[src/rtl/safe_softmax_max_sub.sv]
// Row-max / subtract stage of the safe softmax: buffers one Q2.13 row while tracking
// its maximum, then streams sat(x - max) in arrival order so downstream exp sees x <= 0.
module safe_softmax_max_sub #(
  parameter int D_W     = 16,
  parameter int ROW_LEN = 16,
  parameter int CNT_W   = $clog2(ROW_LEN)
) (
  input  logic                  I_CLK,
  input  logic                  I_RST_N,
  input  logic                  I_VALID,
  input  logic signed [D_W-1:0] I_DATA,
  output logic                  O_READY,
  output logic                  O_VALID,
  output logic signed [D_W-1:0] O_DATA,
  output logic                  O_LAST,
  input  logic                  I_READY,
  output logic signed [D_W-1:0] O_ROW_MAX
);

  localparam logic [CNT_W-1:0]      LAST_IDX = CNT_W'(ROW_LEN - 1);
  localparam logic signed [D_W-1:0] D_MIN    = {1'b1, {(D_W-1){1'b0}}};

  typedef enum logic {LOAD, DRAIN} state_t;

  state_t                  state;
  logic [CNT_W-1:0]        wr_cnt;
  logic [CNT_W-1:0]        rd_cnt;
  logic signed [D_W-1:0]   max_r;
  logic signed [D_W-1:0]   next_max;
  logic signed [D_W-1:0]   row_buf [ROW_LEN];
  logic                    in_fire;
  logic                    out_fire;

  // x - max is never positive, so the only possible overflow is below the minimum code.
  function automatic logic signed [D_W-1:0] sat_sub(input logic signed [D_W-1:0] a,
                                                    input logic signed [D_W-1:0] b);
    logic signed [D_W:0] diff;
    diff = {a[D_W-1], a} - {b[D_W-1], b};
    if (diff[D_W] && !diff[D_W-1])
      sat_sub = D_MIN;
    else
      sat_sub = diff[D_W-1:0];
  endfunction

  assign O_READY  = (state == LOAD);
  assign O_VALID  = (state == DRAIN);
  assign O_LAST   = O_VALID && (rd_cnt == LAST_IDX);
  assign O_DATA   = O_VALID ? sat_sub(row_buf[rd_cnt], max_r) : '0;
  assign in_fire  = I_VALID && O_READY;
  assign out_fire = O_VALID && I_READY;

  // The first element of a row seeds the max so a stale max never leaks across rows.
  assign next_max = ((wr_cnt == '0) || (I_DATA > max_r)) ? I_DATA : max_r;

  // Row storage carries no reset; its contents are only read after a full row load.
  always_ff @(posedge I_CLK) begin
    if (in_fire)
      row_buf[wr_cnt] <= I_DATA;
  end

  always_ff @(posedge I_CLK or negedge I_RST_N) begin
    if (!I_RST_N) begin
      state     <= LOAD;
      wr_cnt    <= '0;
      rd_cnt    <= '0;
      max_r     <= D_MIN;
      O_ROW_MAX <= '0;
    end else begin
      case (state)
        LOAD: begin
          if (in_fire) begin
            max_r <= next_max;
            if (wr_cnt == LAST_IDX) begin
              wr_cnt    <= '0;
              state     <= DRAIN;
              O_ROW_MAX <= next_max;
            end else begin
              wr_cnt <= wr_cnt + CNT_W'(1);
            end
          end
        end
        DRAIN: begin
          if (out_fire) begin
            if (O_LAST) begin
              rd_cnt <= '0;
              state  <= LOAD;
            end else begin
              rd_cnt <= rd_cnt + CNT_W'(1);
            end
          end
        end
        default: state <= LOAD;
      endcase
    end
  end

endmodule

[config.mk]
export PLATFORM = asap7
export DESIGN_NAME = safe_softmax_max_sub
export DESIGN_NICKNAME = d
export VERILOG_FILES = /design/src/rtl/safe_softmax_max_sub.sv
export SDC_FILE = /design/constraint.sdc
export NUM_CORES = 1
export LEC_CHECK = 0
export CORE_MARGIN = 1.5
export CORE_UTILIZATION = 60
export CORNER = BC
export DETAILED_ROUTE_END_ITERATION = 6
export DONT_BUFFER_PORTS = 1
export HOLD_SLACK_MARGIN = 5.0
export PLACE_DENSITY = 0.84
export SLEW_MARGIN = 20
export SYNTH_ARGS = -nofsm -noshare
export SYNTH_HDL_FRONTEND = slang
export SYNTH_SLANG_ARGS = --single-unit
[constraint.sdc]
# times in ps, capacitances in fF
create_clock -name I_CLK -period 790 [get_ports I_CLK]
set_input_delay 237 -clock I_CLK [delete_from_list [all_inputs] [get_ports I_CLK]]
set_output_delay 237 -clock I_CLK [all_outputs]
set_load 2 [all_outputs]
# Word level (Yosys, flattened, before mapping)
# Memories as Yosys holds them, arrays and structs flattened.
# Index checks and enable logic that the tools add are counted.
# W data, S select, Z words.
# totals
word_cells,35
mem_count,1
out_inout_bits,35
in_bits,20
ramBits,256
regBits,41
# mem_list
memory,depth,width,rd,rd_ports_with_merged_regs,wr,line_no,text
row_buf,16,16,1,0,1,30,logic signed [D_W-1:0] row_buf [ROW_LEN];
# classes
addsub,3
bitwise_logic,1
n_lt_le_gt_ge,1
eq_ne,2
muxes,12
reduce_logical,10
# ops
op,n
$mux W16,3
$sub A16 B16 Y17,1
$gt A16 B16 Y1,1
$add A4 B1 Y4 const B,2
$eq A4 B4 Y1 const B,2
$mux W4,2
$mux W1,6
$logic_and A1 B1 Y1,4
$logic_not A4 Y1,1
$reduce_and A2 Y1,2
$reduce_and A3 Y1,1
$pmux W1 S2,1
$logic_not A1 Y1,1
$logic_or A1 B1 Y1,1
$not A1 Y1,1

# Depth between registers and ports, before layout
# Gate-level depths: netlist of the first run.
# An unclocked memory read counts as a cell.
# logic_depth
depth_word,6
mapped_depth,16

# Worst setup path before layout of the first run
# Ideal clock, no wire load.
# synth_timing
path_type,reg-to-output
startpoint,reg rd_cnt[0]
endpoint,out O_DATA[10]
arrival_ps,341.7
stages_incl_launch_ff,15
t_required_ps,553.0
path_buffers,5
setup_slack_ps,211.3
path_cell_list,DFFASRHQNx1 BUFx6f BUFx12f BUFx3 BUFx2 OA211x2 OA211x2 AO21x2 XOR2x2 AND4x1 AND3x1 AOI211x1 AOI21x1 BUFx6f AND2x4
# synth_via
elab_chain_cells,6
# synth_rtl
item,line_no,text
"start, declared",27,logic [CNT_W-1:0] rd_cnt;
"start signal, assigned",88,rd_cnt <= rd_cnt + CNT_W'(1);
$mem_v2 Z16 W16 *,-,
$sub A16 B16 Y17 *,38,"diff = {a[D_W-1], a} - {b[D_W-1], b};"
$logic_not A1 Y1,39,if (diff[D_W] && !diff[D_W-1])
$logic_and A1 B1 Y1,39,
$mux W16 *,39,
$mux W16 *,48,"assign O_DATA = O_VALID ? sat_sub(row_buf[rd_cnt], max_r) : '0;"
"end, declared",14,"output logic signed [D_W-1:0] O_DATA,"
# Every way passes the cells marked *; elsewhere a longest branch is shown, timed or not.

# Worst setup path after layout of the first run
# layout_timing
startpoint,reg rd_cnt[0]
endpoint,out O_DATA[8]
# Same word-level chain as after synthesis.

==> summary.md, run 1 <==
| Metric | Value |
|---|---|
| Number of synthesis warnings | `1` |
| Flops & latches, synth | `between 200 and 300` |
| Placed cell areas | `roughly 220 sq um` |
| R2R Path Start | `max_r[6]` |
| Core ar. | `approximately 370 sq um` |
| Fin crit period | `~770 ps` |
| First-pass GRT wire length | `roughly 7.2 mm` |
| Wire length per cell | `approximately 2.5 um` |
| Hold Fails Final Rpt | `0` |
| WL M3 | `around 2.3 mm` |
| M4 routed WL | `549 um` |
| Cell area after synthesis | `approximately 230 sq um` |
| Ys async rst share | `0.138` |
| Total GRT Usage | `0.109` |
| CP Launch Point | `rd_cnt[0]` |
| Critical R2R Capture | `max_r[10]` |
| WP depth | `11` |
| Crit share post-route | `0.978` |
| H-Tree Depth | `2` |
| Ratio of cells with drive above 1 in the final layout | `0.236` |
| HP Class | `reg -> reg` |
| R2R depth | `11` |
| Post-Syn Instances | `between 1,500 and 2,000` |
| Final TNS setup | `0 ps` |
| M4 GRT Util | `0.0266` |
| Routed vias | `15,316` |
| Die area | `roughly 500 sq um` |
| M3 Usage GRT | `0.233` |
| RePlAce Congestion | `just under 0.6` |
| Wl on M2 | `1.68 mm` |
| Worst VDD drop | `4.70 mV` |
| Total wire length | `4.65 mm` |
| CP max FO | `63` |
| Net Sw Power | `0.00138 W` |
| FF-to-FF setup slack | `just under 400 ps` |
| CP startpoint kind | `register` |
| DIE WIDTH | `roughly 22 um` |
| Flop pwr share | `0.342` |
| Number of post-CTS setup repair buffers | `0` |
| Reg clk slew, reported paths | `12 ps` |
| DR vias/cell | `between 8 and 9` |
| Largest net degree at the start of global routing | `about 120` |
| Worst-path cell with the longest stage delay | `OA211x2` |
| RSZ-0062 raised after global routing | `no` |
| Fin nets | `around 1,700` |
| CP endpoint kind | `primary output` |
| Leakage power | `141 nW` |
| Max-cap violations | `0` |
| Overall power consumption | `0.00370 W` |
| Clock power share | `0.115` |
| Syn_area_per_cell | `about 0.13 sq um` |
| IO Count | `55` |
| Global routing M2 resource utilization | `0.249` |
| Post-route insts no fill | `roughly 1,900` |
| Clk_skew | `approximately 4.7 ps` |
| Total CTS buffers | `34` |
| # diodes | `0` |
| Area grow syn2layout | `1.24%` |
| DRT iter0 DRCs | `between 300 and 400` |
| Worst-Margin Slew | `between 200 and 300 ps` |
| WP buf/inv | `1` |
| Slew headroom | `0.205` |
| CTS tree | `built` |
| CP arrival | `between 500 and 600 ps` |
| Worst-case clock buffer depth | `3` |
| Worst path cell trace | `BUFx6f > OA211x2 > OA33x2 > AO21x2 > AO222x2 > MAJx2 > AO21x1 > AO221x2 > AOI211x1 > AOI21x1 > AND2x4` |
| CTS Hold Bufs | `0` |
| Vias in the first global route | `roughly 14,000` |
| Netlist cell types | `47` |
| WP data required | `553 ps` |
| Final setup violation count | `0` |
| Port bufs | `0` |
| Sequential element share of the synthesized area | `0.400` |
| Remaining DRCs | `0` |
| DP Cell Count | `1,821` |
| Power per Cell Area | `around 16,000 mW/mm^2` |
| Busiest grt layer | `M2` |
| Combinational share of power | `0.543` |
| Int Pwr | `about 0.0023 W` |
| Gr ovfl total | `0` |
| Die H | `between 20 and 25 um` |
| Worst skew pair latency | `just over 70 ps` |
| CTS Root Cell | `BUFx4` |
| Final ANT Viol Nets | `0` |
| PostCTS Resize Cnt | `0` |
| Site Rows | `slightly above 70` |
| CP endpoint | `O_DATA[8]` |
| HPWL Detailed | `about 3.0 mm` |
| Peak Freq | `~1300 MHz` |
| First drt pass iteration count | `4` |
| CP delay by family, top | `compound AO/OA/AOI/OAI gates` |
| Max incr delay on CP | `about 65 ps` |
| Top FF cell, synth | `DFFHQNx1` |
| Slew Viols, Final | `0` |
| Kind of critical path | `reg -> out` |
| Status | `completed` |
| # clock sinks | `between 200 and 300` |
| Sw frac | `0.371` |
| Initial core utilization | `0.609` |
| Post-route cell area | `228 sq um` |
[how the worst min path moves through the flow]
| stage | startpoint | end | cells after the start |
|---|---|---|---|
| final | O_ROW_MAX[1] | O_ROW_MAX[1] | 1 |
| after CTS | O_ROW_MAX[1] | O_ROW_MAX[1] | 1 |
| after global placement | O_ROW_MAX[6] | O_ROW_MAX[6] | 1 |
| after floorplan | O_ROW_MAX[0] | O_ROW_MAX[0] | 1 |
| after detailed placement | O_ROW_MAX[1] | O_ROW_MAX[1] | 1 |
| after global routing | O_ROW_MAX[0] | O_ROW_MAX[0] | 1 |
[power groups by stage]
stage	combinational, W	clock (W)	sequential (W)
3_5_place_dp	0.00199	0	0.00128
4_1_cts	0.00200	0.000427	0.00126
5_1_grt	0.00208	0.000446	0.00128
3_3_place_gp	0.00197	0	0.00128
2_1_floorplan	0.00191	0	0.00122
6_report	0.00201	0.000427	0.00127
[cell usage after synthesis (5+ instances only)]
master	count	area (sq um)
BUFx3	12	1.05
OAI21x1	25	2.92
OR3x1	46	4.02
MAJx2	8	1.05
AO22x1	5	0.656
XNOR2x2	12	1.92
OA211x2	122	14.2
XOR2x2	20	3.21
AND2x4	11	1.60
INVx1	123	5.38
OR2x2	19	1.66
DFFHQNx1	256	74.6
AND3x1	59	5.16
AOI22x1	5	0.729
BUFx2	142	10.4
NOR2x1	216	18.9
BUFx6f	5	0.729
AND2x2	80	7.00
NAND2x1	154	13.5
AND4x1	12	1.22
AO21x1	302	26.4
AOI21x1	23	2.68
DFFASRHQNx1	41	15.5
OA21x2	49	5.00
[through the flow]
step	setup WS (ps)	hold slack (ps)	util
6_report	17.5	39.3	0.616
5_1_grt	7.66	40.9	0.616
4_1_cts	36.0	39.7	0.615
3_5_place_dp	114	39.5	0.594
3_3_place_gp	119	39.2	0.594
2_1_floorplan	211	38.0	-
[cell families after synthesis]
group,Yosys count,synth area share
adder cells (fa/ha/maj),9,0.00556
flip-flops,297,0.400
XOR/XNOR,32,0.0227
other,1,0.000194
buffers and inverters,287,0.0804
AO/OA/AOI/OAI,555,0.250
AND/OR/NAND/NOR,608,0.241
[routing by layer]
layer / share of wire / vias up
M5: 0.018 / 2
M7: 0 / -
M6: 0.00064 / 0
M2: 0.36 / 8346
M4: 0.12 / 83
M1: - / 5799
M3: 0.50 / 1086
[cell usage in the layout, fill, tap and decap left out, types with 4 or more instances in the layout]
cell         Yosys  layout
INVx1          123     123
BUFx8            0      30
XOR2x2          20      20
AO21x1         302     302
BUFx3           12       9
OA211x2        122     122
AO22x1           5       5
DFFASRHQNx1     41      41
AND3x1          59      59
OR2x2           19      19
NAND2x1        154     154
AOI21x1         23      23
OAI21x1         25      25
BUFx4            0       5
XNOR2x2         12      12
AND2x4          11      11
BUFx4f           2       6
BUFx2          142      14
OA21x2          49      49
OA33x2           4       4
DFFHQNx1       256     256
AOI22x1          5       5
MAJx2            8       8
TIEHIx1          1      41
OR3x1           46      46
AND2x2          80      80
NOR2x1         216     216
OR4x1            4       4
AND4x1          12      12
[flip-flops by register name, summed over array words and instances, names as in the netlist]
signal and count:
rd_cnt 4, O_ROW_MAX 16, wr_cnt 4, max_r 16, O_VALID 1, row_buf 256
[final cells by class]
cell class | instances | area [sq um]
Inverter | 125 | 5.51
Sequential cell | 297 | 90.2
Timing Repair Buffer | 14 | 1.66
Tap cell | 142 | 4.14
Clock inverter | 2 | 0.394
Multi-Input combinational cell | 1204 | 117
Tie cell | 41 | 1.79
Fill cell | 1808 | 142
Clock buffer | 55 | 7.48
Power figures use the tool's default switching activity.
==> run 2: changes to the inputs <==
--- a/config.mk
+++ b/config.mk
@@ -11,7 +11,8 @@
 export DETAILED_ROUTE_END_ITERATION = 6
 export DONT_BUFFER_PORTS = 1
 export HOLD_SLACK_MARGIN = 5.0
-export PLACE_DENSITY = 0.84
+export PLACE_DENSITY = 0.81
+export REMOVE_ABC_BUFFERS = 1
 export SLEW_MARGIN = 20
 export SYNTH_ARGS = -nofsm -noshare
 export SYNTH_HDL_FRONTEND = slang
==> run 2 against run 1 <==
Clock power grew 15%; register-to-register slack gained 6 ps; hold slack lost 0.18 ps; first-iteration DRC count grew 11%; worst setup slack gained 0.56 ps; non-clock buffer count shrank 6; sequential share of layout area shrank 0.10 points; largest cell class unchanged.
==> summary.md, run 2 (synthesized netlist as in run 1, its figures left out) <==
| Metric | Value |
|---|---|
| Status | `completed` |
| Biggest register | `row_buf` |
| Final setup violation count | `0 (unchanged)` |
| Largest registers | `row_buf (256), O_ROW_MAX (16), max_r (16)` |
| Reg clk slew, reported paths | `13 ps (about the same)` |
| Max reg flops | `256 (unchanged)` |
| Peak Freq | `1300 MHz (about the same)` |
| Gr ovfl total | `0 (unchanged)` |
| Largest net degree at the start of global routing | `110 (-5.2%)` |
| Worst skew pair latency | `71 ps (about the same)` |
| IO Count | `55 (unchanged)` |
| Vias in the first global route | `13,749 (+0.75%)` |
| CTS Hold Bufs | `0 (unchanged)` |
| CP endpoint kind | `primary output` |
| Slew headroom | `0.238 (+0.0326)` |
| WP buf/inv | `2 (+1)` |
| Clk_skew | `4.50 ps (-0.220 ps)` |
| Kind of critical path | `reg -> out` |
| Most frequent cells in the layout | `AO21x1, DFFHQNx1, NOR2x1` |
| Site Rows | `71 (unchanged)` |
| Fillers | `1,848 (+2.2%)` |
| Total GRT Usage | `0.110 (+0.00135)` |
| Initial core utilization | `0.609 (unchanged)` |
| Fin nets | `1,732 (-0.35%)` |
| Total wire length | `4.71 mm (+1.2%)` |
| H-Tree Depth | `2 (unchanged)` |
| Final TNS setup | `0 ps (unchanged)` |
| First-pass GRT wire length | `7.21 mm (+0.77%)` |
| DIE WIDTH | `22.4 um (unchanged)` |
| CTS tree | `built` |
| Area grow syn2layout | `1.50%` |
| Worst VDD drop | `4.76 mV (+1.4%)` |
| HP Class | `reg -> reg` |
| Worst path cell trace | `BUFx6f > OA211x2 > OA33x2 > AO21x2 > AO222x2 > MAJx2 > AO21x1 > AO221x2 > AOI211x1 > AOI21x1 > BUFx6f > AND2x2` |
| CP max FO | `108 (+71%)` |
| HPWL Detailed | `2.90 mm (-2.9%)` |
| Worst-case clock buffer depth | `3 (unchanged)` |
| WP data required | `553 ps (about the same)` |
| CP arrival | `535 ps (about the same)` |
| Power per Cell Area | `16,400 mW/mm^2 (+1.1%)` |
| RSZ-0062 raised after global routing | `no` |
| Wire length per cell | `2.51 um (+1.2%)` |
| First drt pass iteration count | `4 (unchanged)` |
| Die H | `22.4 um (unchanged)` |
| Max incr delay on CP | `68 ps (+4 ps)` |
| Routed vias | `15,181 (-0.88%)` |
| # clock sinks | `297 (unchanged)` |
| Slew Viols, Final | `0 (unchanged)` |
| Commonest non-fill, non-tap cell in the layout | `AO21x1` |
| Worst-path cell with the longest stage delay | `OA211x2` |
| DR vias/cell | `8.08 (-0.83%)` |
| CP startpoint kind | `register` |
| Worst-Margin Slew | `244 ps (-10.4 ps)` |
| Max-cap violations | `0 (unchanged)` |
| Die area | `501 sq um (unchanged)` |
| CP delay by family, top | `compound AO/OA/AOI/OAI gates` |
| Post-Route Utilization | `0.618 (+0.00157)` |
| Crit share post-route | `0.977 (about the same)` |
| Ratio of cells with drive above 1 in the final layout | `0.236 (-0.000440)` |
| Port bufs | `0 (unchanged)` |
| Total CTS buffers | `34 (unchanged)` |
| Most frequent CP cell | `BUFx6f` |
| Hold Fails Final Rpt | `0 (unchanged)` |
| RePlAce Congestion | `0.577 (about the same)` |
| CTS Root Cell | `BUFx4` |
| # diodes | `0 (unchanged)` |
| Fin crit period | `772 ps (-0.558 ps)` |
| DRT iter0 DRCs | `422 (+11%)` |
| Leakage power | `141 nW (+0.43%)` |
| Remaining DRCs | `0 (unchanged)` |
| Core ar. | `371 sq um (unchanged)` |
| Final ANT Viol Nets | `0 (unchanged)` |
[run 2: cell types whose count changed in the layout (fill, tap and decap cells not counted)]
cell	delta
BUFx3	-5
BUFx10	-1
BUFx8	+7
CKINVDCx5p33	-1
BUFx12	+2
BUFx2	-4
BUFx6f	+1
[run 2: path summary, 6_finish.rpt]
check | slack (ps) | startpoint | cells past startpoint | to
worst min-delay path | 39 | O_ROW_MAX[6] | 1 | O_ROW_MAX[6]
worst min register to register | 39 | O_ROW_MAX[6] | 1 | O_ROW_MAX[6]
worst max register to register | 398 | max_r[6] | 11 | max_r[13]
max in group asynchronous | 613 | I_RST_N | 0 | max_r[15]
worst max-delay path | 18 | rd_cnt[0] | 12 | O_DATA[0]
min in group asynchronous | 147 | I_RST_N | 0 | O_ROW_MAX[6]
[run 2: metrics by stage]
step | power [W] | instance area, sq um | hold slack, ps | instances | setup slack [ps]
after CTS | 0.00374 | 229 | 39.6 | 1878 | 29.9
final | 0.00376 | 229 | 39.1 | 1879 | 18.0
after global placement | 0.00324 | 220 | 39.1 | 1816 | 111
after detailed placement | 0.00326 | 220 | 39.4 | 1816 | 106
after global routing | 0.00386 | 229 | 40.4 | 1879 | 20.6
after floorplan | 0.00313 | 215 | 38.0 | 1667 | -298
[run 2: routing by layer]
metal  part of all wire  track usage  wire (um)  vias to the layer above
M1                    -            -          -                     5792
M2                 0.37        0.255       1750                     8295
M3                 0.49        0.231       2330                      986
M4                 0.11       0.0241        510                      108
M5                0.026       0.0240        124                        0
M6                    0            0          0                        0
M7                    0            0          0                        -
[run 2: cell type report]
type	count	area [sq um]	area share
multi-input cells	1204	117	0.512
flip-flops and latches	297	90.2	0.394
clock buffers	61	9.11	0.0398
inverters	125	5.51	0.0241
well taps	142	4.14	0.0181
tie cells	41	1.79	0.00783
repair buffers	8	0.933	0.00407
clock inverters	1	0.0729	0.000318
[run 2: report_power, final]
| group | switching, W | total [W] | internal, W |
|---|---|---|---|
| clock network | 0.000205 | 0.000490 | 0.000285 |
| logic | 0.000934 | 0.00200 | 0.00106 |
| registers | 0.000227 | 0.00127 | 0.00104 |
[run 2: worst register-to-register path: stages (launching register included)]
cell	delay (ps)
DFFASRHQNx1	63
XOR2x2	32
OA211x2	28
OA211x2	29
AO221x1	22
OA21x2	18
OA21x2	17
OR3x1	22
AO22x1	23
AND3x1	83
NOR2x1	25
AO21x1	16
[run 2: timing repair]
action	CTS	global route
setup buffers	0	1
resized for setup	0	0
endpoints found under the setup margin	0	7
==> run 3: changes to the inputs <==
--- a/config.mk
+++ b/config.mk
@@ -6,12 +6,12 @@
 export NUM_CORES = 1
 export LEC_CHECK = 0
 export CORE_MARGIN = 1.5
-export CORE_UTILIZATION = 60
+export CORE_UTILIZATION = 30
 export CORNER = BC
 export DETAILED_ROUTE_END_ITERATION = 6
 export DONT_BUFFER_PORTS = 1
 export HOLD_SLACK_MARGIN = 5.0
-export PLACE_DENSITY = 0.81
+export PLACE_DENSITY = 0.49
 export REMOVE_ABC_BUFFERS = 1
 export SLEW_MARGIN = 20
 export SYNTH_ARGS = -nofsm -noshare
==> run 3 against run 2 <==
Register-to-register slack got worse by 5 ps; worst setup slack improved by 9.9 ps; die area increased by 85%; clock power decreased by 3%; largest power group unchanged; hold slack improved by 0.088 ps; first-iteration DRC count increased by 0.95%; via count decreased by 1.2%; fmax increased by 1.3%; core utilization decreased by 31 points; clock-buffer cell count decreased by 33; sequential share of layout area decreased by 0.58 points; largest cell class unchanged.
==> summary.md, run 3 (synthesized netlist as in run 1, its figures left out) <==
| Metric | Value |
|---|---|
| Status | `completed` |
| CP arrival | `525 ps (-10 ps)` |
| Site Rows | `101 (+42%)` |
| Max reg flops | `256 (unchanged)` |
| WL M3 | `2.54 mm (+9.2%)` |
| Post-Route Utilization | `0.311 (-0.307)` |
| Vias in the first global route | `13,025 (-5.3%)` |
| First-pass GRT wire length | `7.99 mm (+11%)` |
| # diodes | `0 (unchanged)` |
| Peak Freq | `1310 MHz (+1.3%)` |
| Die area | `926 sq um (+85%)` |
| Remaining DRCs | `0 (unchanged)` |
| Worst skew pair latency | `67 ps (-4 ps)` |
| CP startpoint kind | `register` |
| First drt pass iteration count | `4 (unchanged)` |
| CTS Hold Bufs | `0 (unchanged)` |
| CTS tree | `built` |
| Total CTS buffers | `18 (-47%)` |
| PostCTS Resize Cnt | `0 (unchanged)` |
| IO Count | `55 (unchanged)` |
| Area grow syn2layout | `3.02%` |
| WP buf/inv | `1 (-1)` |
| # clock sinks | `297 (unchanged)` |
| Worst-Margin Slew | `249 ps (+5.11 ps)` |
| Ratio of cells with drive above 1 in the final layout | `0.228 (-0.00755)` |
| Dpl ws | `113 ps (+7.08 ps)` |
| Routed vias | `14,995 (-1.2%)` |
| Initial core utilization | `0.302 (-0.307)` |
| HP Class | `reg -> reg` |
| H-Tree Depth | `1 (-1)` |
| Fin crit period | `762 ps (-9.91 ps)` |
| Max incr delay on CP | `57 ps (-12 ps)` |
| Slew headroom | `0.222 (-0.0160)` |
| Clk_skew | `6.24 ps (+1.74 ps)` |
| M4 routed WL | `328 um (-36%)` |
| Wl on M2 | `2.53 mm (+45%)` |
| Max-cap violations | `0 (unchanged)` |
| Crit share post-route | `0.965 (-0.0125)` |
| DRT iter0 DRCs | `426 (+0.95%)` |
| CTS Root Cell | `BUFx8` |
| Wire length per cell | `2.79 um (+11%)` |
| Largest net degree at the start of global routing | `99 (-10%)` |
| Core ar. | `747 sq um (+100%)` |
| Leakage power | `143 nW (+1.5%)` |
| Worst VDD drop | `5.42 mV (+14%)` |
| Most frequent cells in the layout | `AO21x1, DFFHQNx1, NOR2x1` |
| RePlAce Congestion | `0.550 (-4.8%)` |
| Final setup violation count | `0 (unchanged)` |
| Biggest register | `row_buf` |
| Total wire length | `5.51 mm (+17%)` |
| Port bufs | `0 (unchanged)` |
| Worst path cell trace | `BUFx6f > OA211x2 > OA33x2 > AO21x2 > AO222x2 > MAJx2 > AO21x1 > AO221x2 > AOI211x1 > AOI21x1 > AND2x2` |
| Hold Fails Final Rpt | `0 (unchanged)` |
| Largest registers | `row_buf (256), O_ROW_MAX (16), max_r (16)` |
| Kind of critical path | `reg -> out` |
| DIE WIDTH | `30.4 um (+36%)` |
| WP data required | `553 ps (about the same)` |
| HPWL Detailed | `3.44 mm (+19%)` |
| Slew Viols, Final | `0 (unchanged)` |
| DR vias/cell | `7.60 (-5.9%)` |
| CP max FO | `80 (-26%)` |
| Commonest non-fill, non-tap cell in the layout | `AO21x1` |
| Gr ovfl total | `0 (unchanged)` |
| Final ANT Viol Nets | `0 (unchanged)` |
| Worst-case clock buffer depth | `3 (unchanged)` |
| CP delay by family, top | `compound AO/OA/AOI/OAI gates` |
| Number of post-CTS setup repair buffers | `0 (unchanged)` |
| Fin nets | `1,729 (-0.17%)` |
| Total GRT Usage | `0.0688 (-0.0413)` |
| Setup ws final | `27.9 ps (+9.91 ps)` |
| RSZ-0062 raised after global routing | `no` |
| CP endpoint kind | `primary output` |
| Worst-path cell with the longest stage delay | `OA211x2` |
| Reg clk slew, reported paths | `14 ps (about the same)` |
| Power per Cell Area | `16,200 mW/mm^2 (-1.3%)` |
| Die H | `30.4 um (+36%)` |
run 3: metal layers:
metal / track usage / part of all wire
M7: 0 / 0
M6: 0 / 0
M5: 0.0104 / 0.019
M4: 0.0129 / 0.060
M3: 0.135 / 0.46
M2: 0.177 / 0.46
run 3: per-stage QoR:
step / area, sq um / hold slack (ps) / power [W] / std cells / TNS, ps
floorplan: 215 / 38.0 / 0.00313 / 1667 / -4660
global placement: 224 / 39.2 / 0.00329 / 1935 / 0
detailed placement: 224 / 39.5 / 0.00330 / 1935 / 0
CTS: 231 / 39.7 / 0.00377 / 1967 / 0
global route: 232 / 40.6 / 0.00389 / 1973 / 0
finish: 232 / 39.2 / 0.00376 / 1973 / 0
run 3: where the power goes:
| group | leakage [nW] | switching [W] | internal [W] |
|---|---|---|---|
| Combinational | 94.6 | 0.000955 | 0.00106 |
| Clock | 7.57 | 0.000214 | 0.000263 |
| Sequential | 41.2 | 0.000230 | 0.00104 |
run 3: area by class of cell:
cell class / count / area (sq um)
inverters: 125 / 5.51
tie cells: 41 / 1.79
well taps: 253 / 7.38
repair buffers: 21 / 2.54
clock buffers: 28 / 7.36
clock inverters: 4 / 0.408
fillers: 3444 / 514
multi-input cells: 1204 / 117
flip-flops and latches: 297 / 90.2
run 3: path summary, 6_finish.rpt:
path,from,endpoint,slack (ps),depth (start not counted)
max,rd_cnt[0],O_DATA[0],28,11
min,O_ROW_MAX[13],O_ROW_MAX[13],39,1
max reg2reg,max_r[6],max_r[3],392,11
min reg2reg,O_ROW_MAX[13],O_ROW_MAX[13],39,1
max in group asynchronous,I_RST_N,max_r[15],603,0
min in group asynchronous,I_RST_N,O_ROW_MAX[2],149,0
